### src/rtl/alu_rr_arbiter_if.sv
// alu_rr_arbiter_if: request, ALU and response signals of the shared-ALU arbiter.
interface alu_rr_arbiter_if #(
    parameter int W     = 4,
    parameter int OP_W  = 3,
    parameter int RES_W = 8
);
    // Requester port 0
    logic            req0_valid;
    logic            req0_ready;
    logic [W-1:0]    req0_A;
    logic [W-1:0]    req0_B;
    logic [OP_W-1:0] req0_opcode;

    // Requester port 1
    logic            req1_valid;
    logic            req1_ready;
    logic [W-1:0]    req1_A;
    logic [W-1:0]    req1_B;
    logic [OP_W-1:0] req1_opcode;

    // Shared ALU
    logic [W-1:0]     alu_A;
    logic [W-1:0]     alu_B;
    logic [OP_W-1:0]  alu_opcode;
    logic [RES_W-1:0] alu_result;
    logic             alu_carry;

    // Response and status
    logic             resp_valid;
    logic             resp_ready;
    logic             resp_id;
    logic [RES_W-1:0] resp_result;
    logic             resp_carry;
    logic             busy;
    logic [7:0]       ops_done;

    // Arbiter side
    modport slave (
        input  req0_valid, req0_A, req0_B, req0_opcode,
        input  req1_valid, req1_A, req1_B, req1_opcode,
        input  alu_result, alu_carry, resp_ready,
        output req0_ready, req1_ready,
        output alu_A, alu_B, alu_opcode,
        output resp_valid, resp_id, resp_result, resp_carry,
        output busy, ops_done
    );

    // Requester / ALU / consumer side
    modport master (
        output req0_valid, req0_A, req0_B, req0_opcode,
        output req1_valid, req1_A, req1_B, req1_opcode,
        output alu_result, alu_carry, resp_ready,
        input  req0_ready, req1_ready,
        input  alu_A, alu_B, alu_opcode,
        input  resp_valid, resp_id, resp_result, resp_carry,
        input  busy, ops_done
    );
endinterface

### src/rtl/alu_rr_arbiter.sv
// alu_rr_arbiter: round-robin front end sharing one combinational ALU between
// two requesters. One operation at a time: accept (IDLE), EXEC, RESP.
module alu_rr_arbiter #(
    parameter int W     = 4,
    parameter int OP_W  = 3,
    parameter int RES_W = 8
) (
    input  logic            clk,
    input  logic            rst,
    alu_rr_arbiter_if.slave bus
);
    typedef enum logic [1:0] {
        IDLE = 2'd0,
        EXEC = 2'd1,
        RESP = 2'd2
    } state_t;

    state_t state, state_next;

    logic            ptr;          // port favoured when both are valid
    logic            grant_valid;
    logic            grant_id;
    logic [W-1:0]    sel_a;
    logic [W-1:0]    sel_b;
    logic [OP_W-1:0] sel_op;
    logic            accept;
    logic            resp_done;

    logic [W-1:0]     alu_a_q;
    logic [W-1:0]     alu_b_q;
    logic [OP_W-1:0]  alu_op_q;
    logic [RES_W-1:0] resp_result_q;
    logic             resp_carry_q;
    logic             resp_valid_q;
    logic             resp_id_q;
    logic [7:0]       ops_done_q;

    // Round-robin grant and operand select for the winning port.
    always_comb begin
        // NOTE: every combinational output gets a default first so no path leaves it unassigned (no latch).
        grant_valid = bus.req0_valid | bus.req1_valid;
        grant_id    = 1'b0;
        if (bus.req0_valid && bus.req1_valid) begin
            grant_id = ptr;
        end else if (bus.req1_valid) begin
            grant_id = 1'b1;
        end
        sel_a  = grant_id ? bus.req1_A      : bus.req0_A;
        sel_b  = grant_id ? bus.req1_B      : bus.req0_B;
        sel_op = grant_id ? bus.req1_opcode : bus.req0_opcode;
    end

    assign accept    = (state == IDLE) && grant_valid;
    assign resp_done = (state == RESP) && bus.resp_ready;

    // State register.
    always_ff @(posedge clk or posedge rst) begin
        // NOTE: sequential state uses non-blocking assignments so every flop samples pre-edge values.
        if (rst) begin
            state <= IDLE;
        end else begin
            state <= state_next;
        end
    end

    // Next-state logic: IDLE -> EXEC on grant, EXEC -> RESP always, RESP -> IDLE on handshake.
    always_comb begin
        state_next = state;
        case (state)
            IDLE:    if (grant_valid)    state_next = EXEC;
            EXEC:                        state_next = RESP;
            RESP:    if (bus.resp_ready) state_next = IDLE;
            default:                     state_next = IDLE;
        endcase
    end

    // Outputs decoded from state: ready only in IDLE for the granted port, held low in reset.
    always_comb begin
        bus.req0_ready = 1'b0;
        bus.req1_ready = 1'b0;
        bus.busy       = (state != IDLE);
        if (!rst && accept) begin
            bus.req0_ready = ~grant_id;
            bus.req1_ready =  grant_id;
        end
    end

    // Datapath: latch granted operands, capture ALU result, count completed responses.
    always_ff @(posedge clk or posedge rst) begin
        if (rst) begin
            ptr           <= 1'b0;
            alu_a_q       <= '0;
            alu_b_q       <= '0;
            alu_op_q      <= '0;
            resp_result_q <= '0;
            resp_carry_q  <= 1'b0;
            resp_valid_q  <= 1'b0;
            resp_id_q     <= 1'b0;
            ops_done_q    <= '0;
        end else begin
            if (accept) begin
                alu_a_q   <= sel_a;
                alu_b_q   <= sel_b;
                alu_op_q  <= sel_op;
                resp_id_q <= grant_id;
                ptr       <= ~grant_id;
            end
            if (state == EXEC) begin
                resp_result_q <= bus.alu_result;
                resp_carry_q  <= bus.alu_carry;
                resp_valid_q  <= 1'b1;
            end
            if (resp_done) begin
                resp_valid_q <= 1'b0;
                ops_done_q   <= ops_done_q + 8'd1;
            end
        end
    end

    assign bus.alu_A       = alu_a_q;
    assign bus.alu_B       = alu_b_q;
    assign bus.alu_opcode  = alu_op_q;
    assign bus.resp_valid  = resp_valid_q;
    assign bus.resp_id     = resp_id_q;
    assign bus.resp_result = resp_result_q;
    assign bus.resp_carry  = resp_carry_q;
    assign bus.ops_done    = ops_done_q;
endmodule
### src/flat_wrapper.sv
// flat-port wrapper written by rule: the top's interface ports become plain ports
module alu_rr_arbiter_flat 
#(
    parameter int W     = 4,
    parameter int OP_W  = 3,
    parameter int RES_W = 8
)
  (clk, rst, bus_req0_valid, bus_req0_A, bus_req0_B, bus_req0_opcode, bus_req1_valid, bus_req1_A, bus_req1_B, bus_req1_opcode, bus_alu_result, bus_alu_carry, bus_resp_ready, bus_req0_ready, bus_req1_ready, bus_alu_A, bus_alu_B, bus_alu_opcode, bus_resp_valid, bus_resp_id, bus_resp_result, bus_resp_carry, bus_busy, bus_ops_done);
  alu_rr_arbiter_if #(.W(W), .OP_W(OP_W), .RES_W(RES_W)) bus_i ();
  input  logic clk;
  input  logic rst;
  input wire logic [$bits(bus_i.req0_valid)-1:0] bus_req0_valid;
  input wire logic [$bits(bus_i.req0_A)-1:0] bus_req0_A;
  input wire logic [$bits(bus_i.req0_B)-1:0] bus_req0_B;
  input wire logic [$bits(bus_i.req0_opcode)-1:0] bus_req0_opcode;
  input wire logic [$bits(bus_i.req1_valid)-1:0] bus_req1_valid;
  input wire logic [$bits(bus_i.req1_A)-1:0] bus_req1_A;
  input wire logic [$bits(bus_i.req1_B)-1:0] bus_req1_B;
  input wire logic [$bits(bus_i.req1_opcode)-1:0] bus_req1_opcode;
  input wire logic [$bits(bus_i.alu_result)-1:0] bus_alu_result;
  input wire logic [$bits(bus_i.alu_carry)-1:0] bus_alu_carry;
  input wire logic [$bits(bus_i.resp_ready)-1:0] bus_resp_ready;
  output wire logic [$bits(bus_i.req0_ready)-1:0] bus_req0_ready;
  output wire logic [$bits(bus_i.req1_ready)-1:0] bus_req1_ready;
  output wire logic [$bits(bus_i.alu_A)-1:0] bus_alu_A;
  output wire logic [$bits(bus_i.alu_B)-1:0] bus_alu_B;
  output wire logic [$bits(bus_i.alu_opcode)-1:0] bus_alu_opcode;
  output wire logic [$bits(bus_i.resp_valid)-1:0] bus_resp_valid;
  output wire logic [$bits(bus_i.resp_id)-1:0] bus_resp_id;
  output wire logic [$bits(bus_i.resp_result)-1:0] bus_resp_result;
  output wire logic [$bits(bus_i.resp_carry)-1:0] bus_resp_carry;
  output wire logic [$bits(bus_i.busy)-1:0] bus_busy;
  output wire logic [$bits(bus_i.ops_done)-1:0] bus_ops_done;
  assign bus_i.req0_valid = bus_req0_valid;
  assign bus_i.req0_A = bus_req0_A;
  assign bus_i.req0_B = bus_req0_B;
  assign bus_i.req0_opcode = bus_req0_opcode;
  assign bus_i.req1_valid = bus_req1_valid;
  assign bus_i.req1_A = bus_req1_A;
  assign bus_i.req1_B = bus_req1_B;
  assign bus_i.req1_opcode = bus_req1_opcode;
  assign bus_i.alu_result = bus_alu_result;
  assign bus_i.alu_carry = bus_alu_carry;
  assign bus_i.resp_ready = bus_resp_ready;
  assign bus_req0_ready = bus_i.req0_ready;
  assign bus_req1_ready = bus_i.req1_ready;
  assign bus_alu_A = bus_i.alu_A;
  assign bus_alu_B = bus_i.alu_B;
  assign bus_alu_opcode = bus_i.alu_opcode;
  assign bus_resp_valid = bus_i.resp_valid;
  assign bus_resp_id = bus_i.resp_id;
  assign bus_resp_result = bus_i.resp_result;
  assign bus_resp_carry = bus_i.resp_carry;
  assign bus_busy = bus_i.busy;
  assign bus_ops_done = bus_i.ops_done;
  alu_rr_arbiter #(.W(W), .OP_W(OP_W), .RES_W(RES_W)) u_core (.clk(clk), .rst(rst), .bus(bus_i));
endmodule
### config.mk
export PLATFORM = ihp-sg13g2
export DESIGN_NAME = alu_rr_arbiter_flat
export DESIGN_NICKNAME = d
export VERILOG_FILES = /design/src/rtl/alu_rr_arbiter_if.sv /design/src/rtl/alu_rr_arbiter.sv /design/src/flat_wrapper.sv
export SDC_FILE = /design/constraint.sdc
export NUM_CORES = 1
export LEC_CHECK = 0
export ABC_AREA = 1
export BUFFER_PORTS_ARGS = -buffer_cell sg13g2_buf_2
export CAP_MARGIN = 10
export CORE_ASPECT_RATIO = 1.1
export CORE_UTILIZATION = 35
export CTS_BUF_LIST = sg13g2_buf_16
export DETAILED_ROUTE_END_ITERATION = 7
export PLACE_DENSITY = 0.66
export SLEW_MARGIN = 15
export SYNTH_ARGS = -nofsm -noshare
export SYNTH_HDL_FRONTEND = slang
export SYNTH_SLANG_ARGS = --single-unit
### constraint.sdc
create_clock -name clk -period 2.7 [get_ports clk]
set_clock_uncertainty 0.1 [all_clocks]
set_input_delay 0.81 -clock clk [delete_from_list [all_inputs] [get_ports clk]]
set_output_delay 0.81 -clock clk [all_outputs]
set_load 0.02 [all_outputs]
==> metrics.md, run 1 <==
| Metric | Value |
|---|---|
| Routed wire length per instance | `23.2 um` |
| Max-fanout violation count | `0` |
| Metal2 WL | `2720 um` |
| Dpl hpwl | `4320 um` |
| CTS Buffer Depth | `2` |
| Starting Density | `36.6%` |
| FMAX | `420 MHz` |
| Total track usage | `5.34%` |
| Ys flop type | `dfrbpq_1` |
| CTS Buf Count | `9` |
| Height of the die | `126 um` |
| Final wirelength | `5280 um` |
| Initial DRC count | `43` |
| Power consumption | `2.29 mW` |
| Share of Yosys cell area claimed by the top area cell type | `61.9%` |
| Largest net degree at the start of global routing | `9` |
| Main area contributors after synthesis | `dfrbpq_1 62%, nand2_1 10%, mux2_1 6.3%` |
| Status | `finished clean` |
| Post-synth top cells | `36 x nand2_1, 33 x dfrbpq_1, 13 x nand3_1, 9 x inv_1, 9 x mux2_1` |
| CTS Hold Bufs | `0` |
| P&R area growth vs syn | `40.9%` |
| RSZ-0062 raised after global routing | `no` |
| Dpl ws | `0.327 ns` |
| Count leader, synth | `nand2_1` |
| Synth Area per Inst | `18.8 um^2` |
| Sequential-to-total area share from yosys stat | `61.9%` |
| Net Count, Synth | `175` |
| CTS tree | `done` |
| Max VDD drop | `6.39 mV` |
| Relative slew slack | `90.1%` |
| Htree depth | `3` |
| Synth area leader | `dfrbpq_1` |
| GPL Wtd Cong | `0.577` |
| Num ports | `69` |
| Vias | `1126` |
| CP Class | `primary input to output pin` |
| Final period utilization | `88.1%` |
| Worst EP required | `1.79 ns` |
| Yosys Warn Count | `1` |
| Cells after Synth | `139` |
| Global-route wire length before repair | `8140 um` |
| CTS Root Cell | `buf_16` |
| Metal3 wire len | `2550 um` |
| CTS clk-pin slew, worst paths | `0.02 ns` |
| Final Setup Violations | `0` |
| Crit-path max FO | `8` |
| Worst setup SP type | `primary input` |
| Hold Vio Cnt, Final | `0` |
| Simple-gate share of the synthesized area | `22.0%` |
| Largest family of logic cells by synthesized area | `simple AND/OR/NAND/NOR gates` |
| Arr. time, crit path | `1.47 ns` |
| N_taps | `0` |
| Hold_ws | `0.189 ns` |
| Routed Antenna Nets | `0` |
| Post-CTS Resized | `0` |
| Crit end category | `output pin` |
| Maximum capacitance violations | `0` |
| Fillers | `410` |
| GRT overflow | `0` |
| HP Start | `u_core.bus.ops_done[3]$_DFFE_PP0P_` |
| Setup TNS after final layout | `0 ns` |
| Pwr dens | `621 nW/um^2` |
| Distinct cells, synth | `22` |
| Synthesized area | `2610 um^2` |
| N_diodes | `0` |
| Rows | `23` |
| Worst setup path startpoint | `bus_req0_valid` |
| Die Width | `117 um` |
| Lkg Pwr | `243 nW` |
| Skew-Pair Late Insertion Delay | `0.16 ns` |
| Worst-Margin Slew | `0.249 ns` |
| Setup Fix Bufs, Post-CTS | `0` |
| Max-slew violation count | `0` |
| Final nets | `258` |
| Pre-antenna DRT Iters | `4` |
| Xor/xnor share of the synthesized area | `2.22%` |
| Reg2reg start | `u_core.state[0]$_DFFE_PP0P_` |
| Ratio of cells with drive above 1 in the final layout | `36.6%` |
| Metal4 WL post-DR | `3 um` |
| Die area | `14700 um^2` |
| #FFs+latches synth | `33` |
| Util after Layout | `51.6%` |
| Core box area | `7140 um^2` |
| Type of the tightest min-delay check | `flip-flop to flip-flop` |
| Initial antenna violation count | `0` |
| Via/cell ratio | `4.96` |
| Complex-gate fraction of the synthesized area | `3.06%` |
| # clock sinks | `33` |
| Fin crit period | `2.38 ns` |
| I/O Buffers | `68` |
| Fin worst setup slack | `0.320 ns` |
| Vias in the first global route | `1259` |
| DRC | `0` |
| Mux share of post-synthesis cell area | `6.25%` |
==> worst paths after layout <==
kind                                                         to  depth (start not counted)  slack, ns
setup / recovery                                 bus_req0_ready                          6       0.32
hold / removal               u_core.bus.ops_done[3]$_DFFE_PP0P_                          2       0.19
setup reg to reg                 u_core.bus.resp_id$_DFFE_PP0P_                          5       1.60
hold reg to reg              u_core.bus.ops_done[3]$_DFFE_PP0P_                          2       0.19
max in group asynchronous           u_core.state[0]$_DFFE_PP0P_                          4       1.03
min in group asynchronous  u_core.bus.alu_opcode[1]$_DFFE_PP0P_                          2       0.94
==> metrics by stage <==
step	std cells	instance area [um^2]
3_3_place_gp	211	3240
3_5_place_dp	211	3240
4_1_cts	227	3680
6_report	227	3680
2_1_floorplan	139	2610
5_1_grt	227	3680
==> sequential cells by signal, indices dropped and copies added (netlist names) <==
register                count
u_core.bus.alu_A            4
u_core.bus.alu_B            4
u_core.bus.alu_opcode       3
u_core.bus.ops_done         8
u_core.bus.resp_carry       1
u_core.bus.resp_id          1
u_core.bus.resp_result      8
u_core.bus.resp_valid       1
u_core.ptr                  1
u_core.state                2
==> area by class of cell <==
class	count	area (um^2)	share of cell area (%)
flip-flops and latches	33	1620	43.9
multi-input cells	91	876	23.8
repair buffers	77	682	18.5
clock buffers	9	408	11.1
inverters	10	59.9	1.63
clock inverters	7	38.1	1.03
==> power by group <==
part	internal [mW]	switching [mW]
logic	0.260	0.314
registers	0.964	0.0842
clock network	0.491	0.172
total	1.71	0.570
==> critical path: stages <==
cell     delay [ns]
buf_2          0.06
inv_1          0.03
o21ai_1        0.14
nor2b_2        0.22
and2_1         0.12
buf_2          0.10
==> placed cells by master, fill, tap and decap left out, drive strengths merged <==
cell type / instances
nand2: 38
inv: 17
a21o: 2
nand2b: 1
buf: 86
xnor2: 3
and2: 1
nor3: 3
nor2: 6
o21ai: 4
nand4: 1
a21oi: 2
mux2: 9
nor2b: 7
dfrbpq: 33
xor2: 1
nand3: 13
==> logic make-up after synthesis <==
group | Yosys count
AND/OR/NAND/NOR | 70
flip-flops | 33
buffers and inverters | 15
multiplexers | 9
AO/OA/AOI/OAI | 8
XOR/XNOR | 4
==> metal layers <==
metal / track usage (%) / share of wire (%) / vias to the layer above
Metal5: 0 / 0 / -
Metal4: 0 / 0.057 / 0
Metal3: 8.99 / 48 / 2
Metal2: 12.8 / 52 / 476
Metal1: - / - / 648
Power figures use the tool's default switching activity.
==> run 2: changes to the inputs <==
Settings changed: ABC_AREA 1 to not set, PLACE_DENSITY 0.66 to 0.65.
Clock period 2.7 ns to 3 ns, I/O delays scaled along.
==> run 2 against run 1 <==
  * Clock-buffer cell count stayed put
  * Cell count is 0.44% higher
  * First-iteration DRC count is 110% higher
  * Worst setup slack better by 0.28 ns
  * Combinational power is 1% higher
  * Largest power group unchanged
  * Register-to-register slack better by 0.21 ns
  * Clock power is 9.0% lower
  * Sequential cell count stayed put
  * Sequential share of layout area is 1.3 points lower
  * Critical path depth is 1 lower
  * Area after synthesis is 5.5% higher
  * Critical path type unchanged
==> metrics.md, run 2 <==
| Metric | Value |
|---|---|
| Seq pwr share | `44.4%` |
| Post-synth top cells | `33 x dfrbpq_1, 22 x nand4_1, 14 x nand3_1, 13 x o21ai_1, 9 x mux2_1` |
| Main area contributors after synthesis | `dfrbpq_1 59%, nand4_1 8.7%, mux2_1 5.9%` |
| CP Class | `primary input to output pin` |
| Synthesized area | `2760 um^2` |
| Metal2 GRT Util | `13.8%` |
| FMAX | `416 MHz` |
| Core box area | `7620 um^2` |
| Vias | `1272` |
| Htree depth | `3` |
| Psw | `0.571 mW` |
| Clock power share | `28.3%` |
| Slowest-stage cell, CP | `nand3_1` |
| Lkg Pwr | `267 nW` |
| Final Setup Violations | `0` |
| Max-slew violation count | `0` |
| R2r setup slk | `1.81 ns` |
| Starting Density | `36.2%` |
| Crit-path max cell delay | `0.12 ns` |
| Initial DRC count | `89` |
| Fillers | `448` |
| P&R area growth vs syn | `37.7%` |
| Pre-antenna DRT Iters | `4` |
| Most used cell, CP | `buf_2` |
| Final period utilization | `80.1%` |
| Reg2reg start | `u_core.state[1]$_DFFE_PP0P_` |
| Gate power share | `27.3%` |
| Crit-path leading delay family | `simple AND/OR/NAND/NOR gates` |
| Worst R2R End | `u_core.bus.alu_B[2]$_DFFE_PP0P_` |
| CTS clk-pin slew, worst paths | `0.02 ns` |
| Routed Antenna Nets | `0` |
| Dpl hpwl | `4970 um` |
| Setup Fix Bufs, Post-CTS | `0` |
| Worst setup SP type | `primary input` |
| CTS Root Cell | `buf_16` |
| Worst-Margin Slew | `0.260 ns` |
| Count leader, synth | `dfrbpq_1` |
| Vias in the first global route | `1428` |
| Most common cell after layout, fill and taps aside | `buf_2` |
| Gr busiest metal | `Metal2` |
| Hold Vio Cnt, Final | `0` |
| Maximum capacitance violations | `0` |
| Sequential-to-total area share from yosys stat | `58.7%` |
| RSZ-0062 raised after global routing | `no` |
| Max VDD drop | `3.97 mV` |
| GPL Wtd Cong | `0.582` |
| Rows | `24` |
| Routed wire length per instance | `26.9 um` |
| Distinct cells, synth | `23` |
| Height of the die | `128 um` |
| Initial antenna violation count | `0` |
| Hold_ws | `0.181 ns` |
| GR Util Metal4 | `0%` |
| Fin crit period | `2.40 ns` |
| N_diodes | `0` |
| Cells after Synth | `139` |
| Synth area leader | `dfrbpq_1` |
| Crit end category | `output pin` |
| Sw Ratio | `26.8%` |
| Ratio of cells with drive above 1 in the final layout | `34.6%` |
| Global-route wire length before repair | `9350 um` |
| Pwr dens | `561 nW/um^2` |
| DRC | `0` |
| Crit path buffers/inverters | `2` |
| Final nets | `259` |
| CTS Buffer Depth | `2` |
| Synth Area per Inst | `19.8 um^2` |
| Post-CTS Resized | `0` |
| GRT overflow | `0` |
| CTS Buf Count | `9` |
| Share of Yosys cell area claimed by the top area cell type | `58.7%` |
| Die Width | `120 um` |
| Worst EP required | `2.00 ns` |
| HP Start | `u_core.bus.ops_done[7]$_DFFE_PP0P_` |
| Status | `finished clean` |
| Ys flop type | `dfrbpq_1` |
| Arr. time, crit path | `1.40 ns` |
| Num ports | `69` |
| Crit-path max FO | `7` |
| Util after Layout | `49.8%` |
| Total track usage | `5.80%` |
| Most frequent cells in the layout | `68 x buf_2, 33 x dfrbpq_1, 22 x nand4_1, 15 x buf_1` |
| Max-fanout violation count | `0` |
| Largest net degree at the start of global routing | `9` |
| Crit-path cells | `buf_2 > nand2b_1 > nand3_1 > nor2_1 > buf_2` |
| GR Util Metal3 | `9.84%` |
| I/O Buffers | `68` |
| Hold EP | `u_core.bus.ops_done[7]$_DFFE_PP0P_` |
| CTS tree | `done` |
| Cell internal pwr | `1.56 mW` |
| Via/cell ratio | `5.58` |
| Yosys Warn Count | `1` |
| Net Count, Synth | `175` |
| Skew-Pair Late Insertion Delay | `0.16 ns` |
| Hold Crit Depth | `1` |
| Final wirelength | `6130 um` |
| # clock sinks | `33` |
| Die area | `15300 um^2` |
| CTS Hold Bufs | `0` |
| N_taps | `0` |
| Setup TNS after final layout | `0 ns` |
| Relative slew slack | `89.6%` |
| Type of the tightest min-delay check | `flip-flop to flip-flop` |
| #FFs+latches synth | `33` |
| Worst Reg-to-Reg Cells | `5` |
==> run 2: changes by cell type in the layout (fill, tap and decap cells not counted), moves of 4 or more <==
cell / change
xor2_1: +4
nand4_1: +21
buf_1: +6
nor2b_1: -4
nand2_1: -32
o21ai_1: +9
==> run 2: power groups by stage <==
stage | sequential [mW] | clock [mW] | combinational, mW
floorplan | 1.04 | 0 | 0.308
global placement | 0.949 | 0 | 0.580
detailed placement | 0.949 | 0 | 0.589
CTS | 0.948 | 0.612 | 0.590
global route | 0.966 | 0.631 | 0.635
finish | 0.945 | 0.603 | 0.582
==> run 2: cells by family (layout without fill, tap and decap cells) <==
logic type / count (synthesis) / count (layout) / share of synthesized area (%)
AO/OA/AOI/OAI: 14 / 14 / 4.74
AND/OR/NAND/NOR: 57 / 57 / 19.9
buffers and inverters: 18 / 107 / 6.58
XOR/XNOR: 8 / 8 / 4.21
flip-flops: 33 / 33 / 58.7
multiplexers: 9 / 9 / 5.92
==> run 2: routing by layer <==
layer	routed length [um]	vias up
Metal5	0	-
Metal4	29	0
Metal3	3060	9
Metal2	3040	558
Metal1	-	705
==> run 2: area by class of cell <==
| cell class | instances | area (um^2) | share of cell area (%) |
|---|---|---|---|
| Clock inverter | 7 | 38.1 | 1.00 |
| Sequential cell | 33 | 1620 | 42.6 |
| Inverter | 8 | 49.0 | 1.29 |
| Multi-Input combinational cell | 88 | 958 | 25.2 |
| Timing Repair Buffer | 83 | 726 | 19.1 |
| Clock buffer | 9 | 408 | 10.8 |
==> run 2: how the worst max path moves through the flow <==
stage                        start        endpoint  cells after the start  slack (ns)
floorplan           bus_req0_valid  bus_req1_ready                      4        0.61
global placement    bus_req0_valid  bus_req1_ready                      5        0.62
detailed placement  bus_req0_valid  bus_req1_ready                      5        0.60
CTS                 bus_req0_valid  bus_req1_ready                      5        0.59
global route        bus_req0_valid  bus_req1_ready                      5        0.54
finish              bus_req0_valid  bus_req1_ready                      5        0.60
==> run 2: through the flow <==
| stage | std cells | power [mW] | setup slack, ns | cell area (um^2) |
|---|---|---|---|---|
| after global routing | 228 | 2.23 | 0.538 | 3800 |
| final | 228 | 2.13 | 0.596 | 3800 |
| after CTS | 228 | 2.15 | 0.592 | 3800 |
| after detailed placement | 212 | 1.54 | 0.597 | 3350 |
| after global placement | 212 | 1.53 | 0.623 | 3350 |
| after floorplan | 139 | 1.34 | 0.608 | 2760 |
==> run 3: changes to the inputs <==
Clock period 3 ns to 2.4 ns, I/O delays scaled along.
==> run 3 against run 2 <==
  * Sequential power grew 25%
  * Wire length shrank 2.9%
  * Cell area grew 0.19%
  * Register-to-register slack lost 0.73 ns
  * Via count grew 4.2%
  * Critical path depth is the same
  * Die area is the same
  * Critical endpoint is now bus_req0_ready
==> metrics.md, run 3 (same netlist as run 2, synthesis figures left out) <==
| Metric | Value |
|---|---|
| Dpl hpwl | `4830 um` |
| Gate power share | `27.2%` |
| Worst setup SP type | `primary input` |
| Largest net degree at the start of global routing | `9` |
| Starting Density | `36.2%` |
| CTS Root Cell | `buf_16` |
| Routed wire length per instance | `26.0 um` |
| Maximum capacitance violations | `0` |
| Routed Antenna Nets | `0` |
| # clock sinks | `33` |
| Htree depth | `3` |
| Fin crit period | `2.05 ns` |
| GPL Wtd Cong | `0.579` |
| Util after Layout | `49.9%` |
| Psw | `0.706 mW` |
| Max-fanout violation count | `0` |
| Most frequent cells in the layout | `68 x buf_2, 33 x dfrbpq_1, 22 x nand4_1, 16 x buf_1` |
| N_diodes | `0` |
| Hold_ws | `0.176 ns` |
| Ratio of cells with drive above 1 in the final layout | `34.5%` |
| Global-route wire length before repair | `9270 um` |
| Fin worst setup slack | `0.354 ns` |
| Lkg Pwr | `265 nW` |
| FMAX | `489 MHz` |
| Reg2reg start | `u_core.state[1]$_DFFE_PP0P_` |
| CTS Hold Bufs | `0` |
| CP Capture Point | `bus_req0_ready` |
| Core box area | `7620 um^2` |
| CTS tree | `done` |
| Worst Reg-to-Reg Cells | `6` |
| Placed Area | `3360 um^2` |
| Die area | `15300 um^2` |
| Max VDD drop | `4.01 mV` |
| N_taps | `0` |
| Power consumption | `2.65 mW` |
| Most common cell after layout, fill and taps aside | `buf_2` |
| CP Class | `primary input to output pin` |
| Fillers | `445` |
| Final nets | `260` |
| Arr. time, crit path | `1.23 ns` |
| CTS Buffer Depth | `2` |
| GRT overflow | `0` |
| Vias in the first global route | `1460` |
| Dpl ws | `0.363 ns` |
| R2r setup slk | `1.08 ns` |
| Crit end category | `output pin` |
| Crit-path max FO | `8` |
| DRC | `0` |
| Final period utilization | `85.2%` |
| Setup Fix Bufs, Post-CTS | `0` |
| Skew-Pair Late Insertion Delay | `0.16 ns` |
| P&R area growth vs syn | `38.0%` |
| Placed insts | `213` |
| Hold Vio Cnt, Final | `0` |
| Final non-filler cell total | `229` |
| Initial antenna violation count | `0` |
| CTS clk-pin slew, worst paths | `0.02 ns` |
| Post-CTS Resized | `0` |
| CTS Buf Count | `9` |
| Post-route design area | `3800 um^2` |
| Pwr dens | `698 nW/um^2` |
| I/O Buffers | `68` |
| Clock power share | `28.2%` |
| Seq pwr share | `44.6%` |
| Total track usage | `5.74%` |
| Type of the tightest min-delay check | `flip-flop to flip-flop` |
| Max-slew violation count | `0` |
| Sw Ratio | `26.6%` |
| Pre-antenna DRT Iters | `4` |
| Cell internal pwr | `1.95 mW` |
| Worst setup path startpoint | `bus_req1_valid` |
| Status | `finished clean` |
| Worst R2R End | `u_core.bus.alu_opcode[1]$_DFFE_PP0P_` |
| Relative slew slack | `89.9%` |
| Final wirelength | `5950 um` |
| Setup TNS after final layout | `0 ns` |
| Worst EP required | `1.58 ns` |
| Initial DRC count | `101` |
| RSZ-0062 raised after global routing | `no` |
| Worst-Margin Slew | `0.253 ns` |
| Num ports | `69` |
| Final Setup Violations | `0` |
| Via/cell ratio | `5.79` |
| Height of the die | `128 um` |
| Vias | `1326` |
| Die Width | `120 um` |
| Rows | `24` |
==> run 3: cell count changes in the layout (fill, tap and decap cells not counted) <==
cell,previous run,this run
buf_1,15,16
==> run 3: power by group through the flow <==
| stage | sequential [mW] | combinational, mW | clock [mW] |
|---|---|---|---|
| 6_report | 1.18 | 0.723 | 0.748 |
| 5_1_grt | 1.21 | 0.796 | 0.780 |
| 4_1_cts | 1.19 | 0.733 | 0.760 |
| 3_5_place_dp | 1.19 | 0.727 | 0 |
| 3_3_place_gp | 1.18 | 0.724 | 0 |
| 2_1_floorplan | 1.29 | 0.385 | 0 |
==> run 3: final cells by class <==
| cell class | instances | area (um^2) | share of cell area (%) |
|---|---|---|---|
| repair buffers | 84 | 733 | 19.3 |
| multi-input cells | 88 | 958 | 25.2 |
| inverters | 8 | 49.0 | 1.29 |
| clock inverters | 7 | 38.1 | 1.00 |
| flip-flops and latches | 33 | 1620 | 42.5 |
| clock buffers | 9 | 408 | 10.7 |
==> run 3: critical path, cell delays in order <==
cell and delay (ns):
buf_2 0.09, nand2_1 0.10, nand3_1 0.12, nor2_1 0.07, buf_2 0.11
==> run 3: worst min path at each step <==
stage | cells after the start | from | slack [ns] | end
floorplan | 2 | u_core.ptr$_DFFE_PP0P_ | 0.18 | u_core.ptr$_DFFE_PP0P_
global placement | 1 | u_core.bus.ops_done[7]$_DFFE_PP0P_ | 0.17 | u_core.bus.ops_done[7]$_DFFE_PP0P_
detailed placement | 1 | u_core.bus.ops_done[7]$_DFFE_PP0P_ | 0.17 | u_core.bus.ops_done[7]$_DFFE_PP0P_
CTS | 1 | u_core.bus.ops_done[7]$_DFFE_PP0P_ | 0.18 | u_core.bus.ops_done[7]$_DFFE_PP0P_
global route | 1 | u_core.bus.ops_done[7]$_DFFE_PP0P_ | 0.19 | u_core.bus.ops_done[7]$_DFFE_PP0P_
finish | 1 | u_core.bus.ops_done[7]$_DFFE_PP0P_ | 0.18 | u_core.bus.ops_done[7]$_DFFE_PP0P_
==> run 3: layer usage <==
| layer | GRT usage [%] | vias up | wire length, um |
|---|---|---|---|
| Metal1 | - | 705 | - |
| Metal2 | 13.1 | 594 | 2700 |
| Metal3 | 10.2 | 25 | 3160 |
| Metal4 | 0 | 2 | 82 |
| Metal5 | 0 | - | 3 |
